$ cat config.mk
export PLATFORM = ihp-sg13g2
export DESIGN_NAME = branch_cmp_pipe
export DESIGN_NICKNAME = d
export VERILOG_FILES = /design/src/rtl/cmp_pkg.sv /design/src/rtl/cmp_chunk.sv /design/src/rtl/branch_cmp_pipe.sv
export SDC_FILE = /design/constraint.sdc
export NUM_CORES = 1
export LEC_CHECK = 0
export ABC_CLOCK_PERIOD_IN_PS = 3400
export BUFFER_PORTS_ARGS = -buffer_cell sg13g2_buf_2
export CAP_MARGIN = 20
export CELL_PAD_IN_SITES_DETAIL_PLACEMENT = 1
export CELL_PAD_IN_SITES_GLOBAL_PLACEMENT = 2
export CORE_MARGIN = 20
export CORE_UTILIZATION = 43
export CTS_CLUSTER_DIAMETER = 150
export CTS_CLUSTER_SIZE = 6
export DETAILED_ROUTE_END_ITERATION = 10
export GPL_TIMING_DRIVEN = 0
export PLACE_DENSITY = 0.84
export REMOVE_ABC_BUFFERS = 1
export SLEW_MARGIN = 20
export SYNTH_ARGS = -nofsm -noshare
export SYNTH_HDL_FRONTEND = slang
export SYNTH_SLANG_ARGS = --single-unit
$ cat constraint.sdc
create_clock -name clk -period 3.4 [get_ports clk]
set_input_delay 0.85 -clock clk [delete_from_list [all_inputs] [get_ports clk]]
set_output_delay 0.85 -clock clk [all_outputs]
set_load 0.05 [all_outputs]
$ cat src/rtl/cmp_pkg.sv
// Shared definitions for the chunked branch-condition comparator:
// condition codes, per-stage state bundle and small decode helpers.
package cmp_pkg;

  localparam int OP_W = 4;

  localparam logic [OP_W-1:0] OP_EQ  = 4'd0;
  localparam logic [OP_W-1:0] OP_NE  = 4'd1;
  localparam logic [OP_W-1:0] OP_LT  = 4'd2;
  localparam logic [OP_W-1:0] OP_GE  = 4'd3;
  localparam logic [OP_W-1:0] OP_LTU = 4'd4;
  localparam logic [OP_W-1:0] OP_GEU = 4'd5;
  localparam logic [OP_W-1:0] OP_LTZ = 4'd6;
  localparam logic [OP_W-1:0] OP_GTZ = 4'd7;
  localparam logic [OP_W-1:0] OP_LEZ = 4'd8;
  localparam logic [OP_W-1:0] OP_GEZ = 4'd9;

  typedef struct packed {
    logic [OP_W-1:0] op;
    logic            decided;
    logic            lt;
  } stage_t;

  function automatic int nstage(input int width, input int chunk);
    return width / chunk;
  endfunction

  function automatic logic op_is_zero(input logic [OP_W-1:0] op);
    return op inside {OP_LTZ, OP_GTZ, OP_LEZ, OP_GEZ};
  endfunction

  // Everything outside this set, including the reserved codes, compares signed.
  function automatic logic op_is_unsigned(input logic [OP_W-1:0] op);
    return op inside {OP_EQ, OP_NE, OP_LTU, OP_GEU};
  endfunction

  function automatic logic cond_taken(input logic [OP_W-1:0] op,
                                      input logic            eq,
                                      input logic            lt);
    logic gt;
    logic taken;
    gt = !eq && !lt;
    case (op)
      OP_EQ:   taken = eq;
      OP_NE:   taken = !eq;
      OP_LT:   taken = lt;
      OP_GE:   taken = !lt;
      OP_LTU:  taken = lt;
      OP_GEU:  taken = !lt;
      OP_LTZ:  taken = lt;
      OP_GTZ:  taken = gt;
      OP_LEZ:  taken = lt || eq;
      OP_GEZ:  taken = !lt;
      default: taken = 1'b0;
    endcase
    return taken;
  endfunction

endpackage

$ cat src/rtl/cmp_chunk.sv
// One comparator slice: folds one operand chunk into the running
// decided/lt state; the first differing chunk (MSB side) wins.
module cmp_chunk #(
  parameter int CHUNK = 8
) (
  input  logic             prev_decided,
  input  logic             prev_lt,
  input  logic [CHUNK-1:0] a_chunk,
  input  logic [CHUNK-1:0] b_chunk,
  output logic             next_decided,
  output logic             next_lt
);

  always_comb begin
    next_decided = prev_decided;
    next_lt      = prev_lt;
    if (!prev_decided && (a_chunk != b_chunk)) begin
      next_decided = 1'b1;
      next_lt      = (a_chunk < b_chunk);
    end
  end

endmodule

$ cat src/rtl/branch_cmp_pipe.sv
// Pipelined branch-condition resolver: one CHUNK per stage, MSB chunk first,
// with valid/ready handshake, in-order tag, stall and flush.
module branch_cmp_pipe
  import cmp_pkg::*;
#(
  parameter int WIDTH = 32,
  parameter int CHUNK = 8,
  parameter int TAG_W = 5
) (
  input  logic             clk,
  input  logic             reset,
  input  logic             flush,
  input  logic             in_valid,
  output logic             in_ready,
  input  logic [WIDTH-1:0] in_a,
  input  logic [WIDTH-1:0] in_b,
  input  logic [OP_W-1:0]  in_op,
  input  logic [TAG_W-1:0] in_tag,
  output logic             out_valid,
  input  logic             out_ready,
  output logic             out_taken,
  output logic             out_eq,
  output logic             out_lt,
  output logic [TAG_W-1:0] out_tag
);

  localparam int NSTAGE = nstage(WIDTH, CHUNK);
  localparam int NREG   = (NSTAGE > 1) ? NSTAGE - 1 : 1;
  localparam logic [WIDTH-1:0] SIGN_BIT = WIDTH'(1) << (WIDTH - 1);

  if (((WIDTH % CHUNK) != 0) || (NSTAGE < 1)) begin : g_bad_chunk
    $error("branch_cmp_pipe: WIDTH must be a non-zero multiple of CHUNK");
  end

  logic             advance;
  logic [NSTAGE-1:0] vld_p;

  stage_t           st_p  [NREG];
  logic [TAG_W-1:0] tag_p [NREG];
  logic [WIDTH-1:0] a_p   [NREG];
  logic [WIDTH-1:0] b_p   [NREG];

  stage_t           sel_st  [NSTAGE];
  logic [TAG_W-1:0] sel_tag [NSTAGE];
  logic [WIDTH-1:0] sel_a   [NSTAGE];
  logic [WIDTH-1:0] sel_b   [NSTAGE];
  logic             nxt_dec [NSTAGE];
  logic             nxt_lt  [NSTAGE];

  logic [WIDTH-1:0] bias_mask;
  logic [WIDTH-1:0] b_src;
  logic             fin_eq;
  logic             fin_lt;
  logic             fin_taken;

  assign out_valid = vld_p[NSTAGE-1];
  assign advance   = !out_valid || out_ready;
  assign in_ready  = advance && !flush;

  // Stage 0 input: flipping the sign bit turns a signed compare into unsigned
  always_comb begin
    bias_mask = op_is_unsigned(in_op) ? '0 : SIGN_BIT;
    b_src     = op_is_zero(in_op) ? '0 : in_b;
  end

  always_comb begin
    sel_a[0]   = in_a ^ bias_mask;
    sel_b[0]   = b_src ^ bias_mask;
    sel_st[0]  = '{op: in_op, decided: 1'b0, lt: 1'b0};
    sel_tag[0] = in_tag;
    for (int k = 1; k < NSTAGE; k++) begin
      sel_a[k]   = a_p[k-1];
      sel_b[k]   = b_p[k-1];
      sel_st[k]  = st_p[k-1];
      sel_tag[k] = tag_p[k-1];
    end
  end

  for (genvar k = 0; k < NSTAGE; k++) begin : g_chunk
    cmp_chunk #(
      .CHUNK(CHUNK)
    ) u_chunk (
      .prev_decided(sel_st[k].decided),
      .prev_lt     (sel_st[k].lt),
      .a_chunk     (sel_a[k][WIDTH-1 -: CHUNK]),
      .b_chunk     (sel_b[k][WIDTH-1 -: CHUNK]),
      .next_decided(nxt_dec[k]),
      .next_lt     (nxt_lt[k])
    );
  end

  // Final stage: resolve the condition before it lands in the output register
  assign fin_eq    = !nxt_dec[NSTAGE-1];
  assign fin_lt    = nxt_lt[NSTAGE-1];
  assign fin_taken = cond_taken(sel_st[NSTAGE-1].op, fin_eq, fin_lt);

  always_ff @(posedge clk or posedge reset) begin
    if (reset) begin
      vld_p     <= '0;
      out_taken <= 1'b0;
      out_eq    <= 1'b0;
      out_lt    <= 1'b0;
      out_tag   <= '0;
    end else if (flush) begin
      vld_p <= '0;
    end else if (advance) begin
      vld_p[0] <= in_valid;
      for (int k = 1; k < NSTAGE; k++) begin
        vld_p[k] <= vld_p[k-1];
      end
      out_taken <= fin_taken;
      out_eq    <= fin_eq;
      out_lt    <= fin_lt;
      out_tag   <= sel_tag[NSTAGE-1];
    end
  end

  // Stage k -> k+1: the resolved chunk is shifted out so the next one sits at the top
  always_ff @(posedge clk) begin
    if (advance) begin
      for (int k = 0; k < NSTAGE - 1; k++) begin
        st_p[k]  <= '{op: sel_st[k].op, decided: nxt_dec[k], lt: nxt_lt[k]};
        tag_p[k] <= sel_tag[k];
        a_p[k]   <= sel_a[k] << CHUNK;
        b_p[k]   <= sel_b[k] << CHUNK;
      end
    end
  end

endmodule

* Yosys cells after proc, flatten, opt, wreduce, memory -nomap -nowiden *
Memories as Yosys holds them, arrays and structs flattened. A register that Yosys moved wholly into a read port is not among the register bits.
Index checks and enable logic that the tools add are counted.
Widths: inputs -> output; s select.

storage, ports and cells
  logic and storage cells = 72
  input port bits = 78
  memories kept = 4
  register bits = 7
  output and inout port bits = 10
  RAM bits = 177

memory list
  memory  words  width  rd ports  clocked after Yosys merged registers in  write ports  RTL line               RTL
  a_p     3      24     3         0                                        3            branch_cmp_pipe.sv:40  logic [WIDTH-1:0] a_p [NREG];
  b_p     3      24     3         0                                        3            branch_cmp_pipe.sv:41  logic [WIDTH-1:0] b_p [NREG];
  st_p    3      6      3         0                                        3            branch_cmp_pipe.sv:38  stage_t st_p [NREG];
  tag_p   3      5      3         1                                        3            branch_cmp_pipe.sv:39  logic [TAG_W-1:0] tag_p [NREG];

operators by class
  bitwise logic cells = 3
  muxes and demuxes = 15
  equal/unequal tests = 20
  order comparisons = 4
  reduce and logical (&&, ||, !) cells = 22

operators by type and width
  cell                number
  $mux 32             2
  $xor 32x32->32      2
  $eq 4x3->1 const B  8
  $lt 8x8->1          4
  $ne 8x8->1          4
  $eq 4x4->1 const B  4
  $mux 1              10
  $eq 4x1->1 const B  2
  $eq 4x2->1 const B  2
  $logic_not 4->1     2
  $mux 4              2
  $reduce_bool 4->1   2
  $logic_not 1->1     7
  $pmux 1 s6          1
  $reduce_or 3->1     2
  $logic_and 1x1->1   5
  $logic_or 1x1->1    2
  $reduce_and 2->1    1
  $reduce_bool 2->1   1
  $not 1->1           1

* Depth between registers and ports, before layout *
Gate-level depths: netlist (run 1).
An unclocked memory read counts as a cell.

  depth after elaboration = 7
  gate-level depth with buffers = 8
  depth with buffers taken out = 6

* Hierarchy *
A second synthesis (run 1) with hierarchy kept.

second synthesis, totals
  cells, all modules = 518
  area, all modules = 11577.6 um2

by module, submodules not included
  module           seq. area each (um2)  times used  area an instance (um2)  cells an instance
  branch_cmp_pipe  6907.4                1           10104.4                 370
  cmp_chunk        0.0                   4           368.3                   37

* Worst setup path before layout (run 1) *
OpenSTA, ideal clock, no wires.

  kind = input to output
  start = input port out_ready
  end = output port in_ready
  arrival = 1.256 ns
  cell stages on the path = 3
  path buffers = 1
  path slack = 1.294 ns
  required time = 2.550 ns
  path through = nor2b_1 nor2_1 buf_1

on the way
  longest elaborated chain between the ends = 2

RTL lines
  item               RTL line               RTL
  from (decl)        branch_cmp_pipe.sv:20  input logic out_ready,
  $logic_or 1x1->1   branch_cmp_pipe.sv:57  assign advance = !out_valid || out_ready;
  $logic_and 1x1->1  branch_cmp_pipe.sv:58  assign in_ready = advance && !flush;
  to (decl)          branch_cmp_pipe.sv:14  output logic in_ready,

Every way passes these cells.

* Final worst setup path (run 1) *
Ends and elaborated chain as after synthesis.

==> flow_metrics.tcl, run 1 <==
set metrics [dict create \
    run_status "finished with violations" \
    violations "fanout limit" \
    firstDrtPassIters 4 \
    max_freq_mhz 359 \
    gp_routability_congestion 0.524 \
    fin_ws_ps 618 \
    drtIter0Drc 142 \
    viasPerCell 5.36 \
    wire_per_inst_um 24.2 \
    grt_use_total 0.0716 \
    routed.top_layer "Metal5" \
    reg2reg_depth 7 \
    dp_slack_ps 586 \
    path_clk_slew_ps 30 \
    min_path_cells 2 \
    syn_inst 620 \
    wl_metal3_um 9650 \
    critPathRequiredTime_ps 2550 \
    start_util 0.443 \
    yosysUniqueCellTypes 33 \
    crit_fanout 8 \
    period_share 0.818 \
    cts_tree "built" \
    arrival_ps 1930 \
    r2r_slack_ps 1890 \
    grt_max_degree 17 \
    cp-start-kind "input pin" \
    areaGrowthSynthToFinish_pct 27.8 \
    cts_buffer_depth 3 \
    hold_end "b_p[0][67]" \
    taps 0 \
    ys_ff_latch 141 \
    drv_fanout 1 \
    end_kind "primary output" \
    dieHeight_um 207 \
    vdd_drop_max_mv 2.62 \
    final_nets 976 \
    post_cts_resize_count 0 \
    row_count 43 \
    setup_tns_ps 0 \
    synth_area_leaders "dfrbpq_1 (58%), mux2_1 (12%), o21ai_1 (5.7%)" \
    cts-root-buf "buf_8" \
    io_buffers 87 \
    slew_headroom 0.882 \
    ant_nets 0 \
    htreeDepth 5 \
    io-pin-count 88 \
    yosysSeqAreaShare 0.576 \
    p_per_area_mw_per_mm2 305 \
    cts_hold_buf 0 \
    hpwl_um 17000 \
    fin_skew_ps 7.40 \
    core_sq_mm 0.0271 \
    synth_area_sq_mm 0.0120 \
    hold_start "b_p[0][35]" \
    hold_viol 0 \
    grt_pass1_vias 5545 \
    tightest_slew_ps 297 \
    setup_viol_count_final 0 \
    layout-drive-gt1-share 0.154 \
    post-route-min-period_ps 2780 \
    synth_area_leader_cell "dfrbpq_1" \
    postCtsSetupBuffers 0 \
    rsz0062_at_grt "false" \
    chipWidth_um 207 \
    synth_top_area_frac 0.576 \
    diodes 0 \
    antenna_found_initial 0 \
    finalWirelength_um 22000 \
    vias 4875 \
    synth_warnings 4 \
    hold_class "reg2reg" \
    cap_violations 0 \
    power.leakage_nw 756 \
    grt_overflow 0 \
    r2r-start "vld_p[3]" \
    whs_ps 278 \
    r2r-end "out_taken" \
    wl_metal2_um 12000 \
    grt_first_pass_wirelength_um 35500 \
    clock-sinks 141 \
    clkLatencyLatePin_ps 370 \
    wl_metal4_um 333 \
    crit_type "in2out" \
    die_area_sq_mm 0.0428 \
    drv_slew 0 \
    numCtsBuffers 49 \
    drc_errors 0 \
    syn_area_per_cell_sq_um 19.3 \
]
[worst max path at each step]
| stage | start | cells after the start | endpoint |
|---|---|---|---|
| 2_1_floorplan | out_ready | 4 | st_p[0][12] |
| 3_3_place_gp | out_ready | 3 | b_p[0][17] |
| 3_5_place_dp | out_ready | 6 | in_ready |
| 4_1_cts | out_ready | 6 | in_ready |
| 5_1_grt | out_ready | 6 | in_ready |
| 6_report | out_ready | 6 | in_ready |
[registers in the layout, indices dropped and copies added (netlist names)]
signal     count
out_tag        5
tag_p         15
b_p           48
st_p          18
out_lt         1
a_p           48
out_taken      1
out_eq         1
vld_p          4
[synth_stat cells]
library cell,number
nor3_1,6
or4_1,1
xor2_1,14
nor2_1,24
inv_1,49
a21o_1,7
and3_1,1
nand2_1,44
a22oi_1,7
a21oi_1,18
nor2b_1,12
buf_2,2
nor2b_2,1
nor2_2,1
buf_1,25
buf_8,2
buf_4,2
nor3_2,1
nor4_1,12
nand2b_1,26
nand3b_1,1
and4_1,1
nand3_1,31
mux2_1,81
o21ai_1,75
xnor2_1,11
nand2b_2,1
dfrbpq_1,141
nand4_1,4
a221oi_1,11
tiehi,1
or3_1,1
and2_1,6
[cell families (layout without fill, tap and decap cells)]
group | Yosys count | count (layout) | share of synthesized area
XOR/XNOR | 25 | 25 | 0.0303
flip-flops | 141 | 141 | 0.576
buffers and inverters | 80 | 241 | 0.0453
AO/OA/AOI/OAI | 118 | 118 | 0.0975
multiplexers | 81 | 81 | 0.123
AND/OR/NAND/NOR | 174 | 174 | 0.127
other | 1 | 129 | 0.000606
[worst max-delay path, cell delays in order]
cell and delay [ps]:
buf_2 60, nor2b_1 90, buf_1 160, nor2_1 270
buf_1 280, buf_2 210
[metal layers]
| metal | global-route usage | up-vias |
|---|---|---|
| Metal5 | 0 | - |
| Metal3 | 0.113 | 41 |
| Metal1 | - | 2686 |
| Metal4 | 0.00199 | 5 |
| Metal2 | 0.179 | 2143 |
[layout by cell type, fill, tap and decap left out, types with 6 or more instances in the layout]
cell type,Yosys,final
a221oi_1,11,11
nor3_1,6,6
nor4_1,12,12
nand2_1,44,44
buf_1,25,43
a22oi_1,7,7
nand2b_1,26,26
nor2b_1,12,12
inv_1,49,62
xor2_1,14,14
a21oi_1,18,18
a21o_1,7,7
buf_2,2,87
mux2_1,81,81
dfrbpq_1,141,141
and2_1,6,6
tiehi,1,129
buf_8,2,33
buf_16,0,16
xnor2_1,11,11
nor2_1,24,24
o21ai_1,75,75
nand3_1,31,31
[through the flow]
step                      total power [mW]  std cells  instance area (sq um)   util
final                                 4.67        909                  15300  0.566
after detailed placement              2.69        847                  13700  0.507
after CTS                             4.71        909                  15300  0.566
after global placement                2.68        804                  13400  0.496
after global routing                  4.83        909                  15300  0.566
after floorplan                       2.59        717                  12600      -
[final cells by class]
cell class	count	area, sq um
clock buffers	49	1500
clock inverters	13	70.8
fillers	1711	11800
inverters	49	267
flip-flops and latches	141	6910
tie cells	129	936
multi-input cells	398	4530
repair buffers	130	1100
[report_power, final]
part	total [mW]	internal, mW	switching, mW
combinational	0.286	0.132	0.154
clock	2.00	1.40	0.597
sequential	2.39	2.34	0.0486
Note: power is estimated with default switching activity, not from simulation.
==> run 2, diff against run 1 <==
--- a/config.mk
+++ b/config.mk
@@ -5,18 +5,19 @@
 export SDC_FILE = /design/constraint.sdc
 export NUM_CORES = 1
 export LEC_CHECK = 0
-export ABC_CLOCK_PERIOD_IN_PS = 3400
+export ABC_AREA = 1
+export ABC_CLOCK_PERIOD_IN_PS = 2600
 export BUFFER_PORTS_ARGS = -buffer_cell sg13g2_buf_2
 export CAP_MARGIN = 20
 export CELL_PAD_IN_SITES_DETAIL_PLACEMENT = 1
 export CELL_PAD_IN_SITES_GLOBAL_PLACEMENT = 2
 export CORE_MARGIN = 20
-export CORE_UTILIZATION = 43
+export CORE_UTILIZATION = 39
 export CTS_CLUSTER_DIAMETER = 150
 export CTS_CLUSTER_SIZE = 6
 export DETAILED_ROUTE_END_ITERATION = 10
 export GPL_TIMING_DRIVEN = 0
-export PLACE_DENSITY = 0.84
+export PLACE_DENSITY = 0.79
 export REMOVE_ABC_BUFFERS = 1
 export SLEW_MARGIN = 20
 export SYNTH_ARGS = -nofsm -noshare
==> constraint.sdc (replaced) <==
create_clock -name clk -period 2.6 [get_ports clk]
set_input_delay 0.65 -clock clk [delete_from_list [all_inputs] [get_ports clk]]
set_output_delay 0.65 -clock clk [all_outputs]
set_load 0.05 [all_outputs]
==> flow_metrics.tcl, run 2 <==
set metrics [dict create \
    crit_type "in2out" \
    final_nets 1071 \
    hold_class "reg2reg" \
    rsz0062_at_grt "false" \
    hold_viol 0 \
    core_sq_mm 0.0296 \
    design_area_sq_mm 0.0152 \
    cap_violations 0 \
    numCtsBuffers 49 \
    cts_buffer_depth 3 \
    cts-root-buf "buf_8" \
    run_status "finished with violations" \
    postCtsSetupBuffers 0 \
    crit_fanout 8 \
    power.leakage_nw 898 \
    diodes 0 \
    arrival_ps 1600 \
    viasPerCell 4.94 \
    slew_headroom 0.908 \
    drc_errors 0 \
    grt_use_total 0.0660 \
    top_regs "a_p: 48 flops, b_p: 48 flops, st_p: 18 flops" \
    layout-drive-gt1-share 0.182 \
    critPathSlowestCell "buf_1" \
    post-route-min-period_ps 2250 \
    drv_fanout 1 \
    antenna_found_initial 0 \
    cp-start-kind "input pin" \
    hpwl_um 17100 \
    clock-sinks 141 \
    taps 0 \
    syn_area_per_cell_sq_um 16.7 \
    io_buffers 87 \
    end_kind "primary output" \
    firstDrtPassIters 4 \
    syn_inst 708 \
    vias 4962 \
    synth.most_common_cell "dfrbpq_1" \
    synth_ff_type "dfrbpq_1" \
    critPathMostFrequentCell "buf_1" \
    grt_pass1_vias 5598 \
    cp_cell_sequence "buf_2 -> nor2b_1 -> buf_1 -> buf_1 -> buf_1 -> nor2_1 -> buf_2" \
    period_share 0.865 \
    start_util 0.401 \
    setup_viol_count_final 0 \
    wl_metal4_um 130 \
    synth_area_sq_mm 0.0118 \
    mostFrequentLayoutCells "dfrbpq_1 (141), tiehi (129), inv_1 (98)" \
    yosysSeqAreaShare 0.583 \
    critPathRequiredTime_ps 1950 \
    violations "fanout limit" \
    io-pin-count 88 \
    drv_slew 0 \
    setup_tns_ps 0 \
    post_cts_resize_count 0 \
    ys_top_cells_by_count "dfrbpq_1 (141), nand2_1 (90), inv_1 (85), o21ai_1 (78), nor2_1 (74)" \
    fin_util 0.515 \
    p_per_area_mw_per_mm2 401 \
    whs_ps 286 \
    chipWidth_um 214 \
    wl_metal3_um 8980 \
    wire_per_inst_um 21.8 \
    ant_nets 0 \
    gp_routability_congestion 0.527 \
    synth_warnings 4 \
    grt_overflow 0 \
    synth_area_leaders "dfrbpq_1 (58%), o21ai_1 (6.0%), nand2_1 (5.5%)" \
    grt_first_pass_wirelength_um 35200 \
    total_power_mw 6.11 \
    fin_skew_ps 8.08 \
    clkLatencyLatePin_ps 370 \
    dieHeight_um 214 \
    placed_area_sq_mm 0.0136 \
    vdd_drop_max_mv 8.47 \
    final_common_cell "dfrbpq_1" \
    areaGrowthSynthToFinish_pct 28.5 \
    ys_ff_latch 141 \
    synth_area_leader_cell "dfrbpq_1" \
    htreeDepth 5 \
    finalWirelength_um 21900 \
    synth_top_area_frac 0.583 \
    grt_max_degree 17 \
    max_freq_mhz 445 \
    tightest_slew_ps 232 \
    path_clk_slew_ps 20 \
    row_count 45 \
    yosysUniqueCellTypes 30 \
    cts_hold_buf 0 \
    drtIter0Drc 150 \
    wl_metal2_um 12800 \
    die_area_sq_mm 0.0459 \
    slowest_delay_ps 210 \
    cts_tree "built" \
]
run 2: changes by cell type after synthesis, moves of 12 or more:
cell | before | now
nand2_2 | 0 | 21
nand2_1 | 44 | 90
nand2b_1 | 26 | 6
a21oi_1 | 18 | 55
nor4_1 | 12 | 0
nor2_1 | 24 | 74
inv_1 | 49 | 85
mux2_1 | 81 | 29
run 2: kinds of logic (layout without fill, tap and decap cells):
kind of cell | count (synthesis) | after routing | share of synthesized area
other cells | 1 | 129 | 0.000613
compound gates | 138 | 138 | 0.107
simple gates | 266 | 266 | 0.188
mux | 29 | 29 | 0.0444
xor+xnor | 5 | 5 | 0.00613
flops | 141 | 141 | 0.583
buf+inv | 128 | 296 | 0.0711
run 2: layer usage:
layer | up-vias | GRT usage | part of all wire
Metal4 | 0 | 0 | 0.0059
Metal3 | 24 | 0.0995 | 0.41
Metal1 | 2841 | - | -
Metal5 | - | 0 | 0
Metal2 | 2097 | 0.172 | 0.58
run 2: layout make-up:
type	count	area [sq um]
Sequential cell	141	6910
Clock inverter	13	70.8
Fill cell	2002	14300
Multi-Input combinational cell	438	4080
Timing Repair Buffer	137	1150
Clock buffer	49	1500
Tie cell	129	936
Inverter	97	564
run 2: final timing paths:
kind	startpoint	end	slack (ps)	cells after the start
max in group asynchronous	reset	out_eq	1800	3
min in group asynchronous	reset	vld_p[3]	670	3
worst min-delay path	a_p[0][36]	a_p[0][36]	290	2
worst min register to register	a_p[0][36]	a_p[0][36]	290	2
worst max register to register	vld_p[3]	b_p[0][8]	590	12
worst max-delay path	out_ready	in_ready	350	7
run 2: per-stage QoR:
| stage | worst slack (ps) | instances |
|---|---|---|
| after detailed placement | -13.0 | 942 |
| after global routing | 229 | 1004 |
| after CTS | 313 | 1004 |
| after global placement | -7540 | 892 |
| final | 351 | 1004 |
| after floorplan | -4260 | 805 |
run 2: where the power goes:
group	switching, mW	internal, mW	total (mW)
Combinational	0.224	0.151	0.374
Clock	0.782	1.84	2.62
Sequential	0.0502	3.06	3.11
run 2: worst max-delay path: cells and delay by family:
family	cells	cell delay (ps)
and+or+nand+nor	2	160
buffers and inverters	5	790
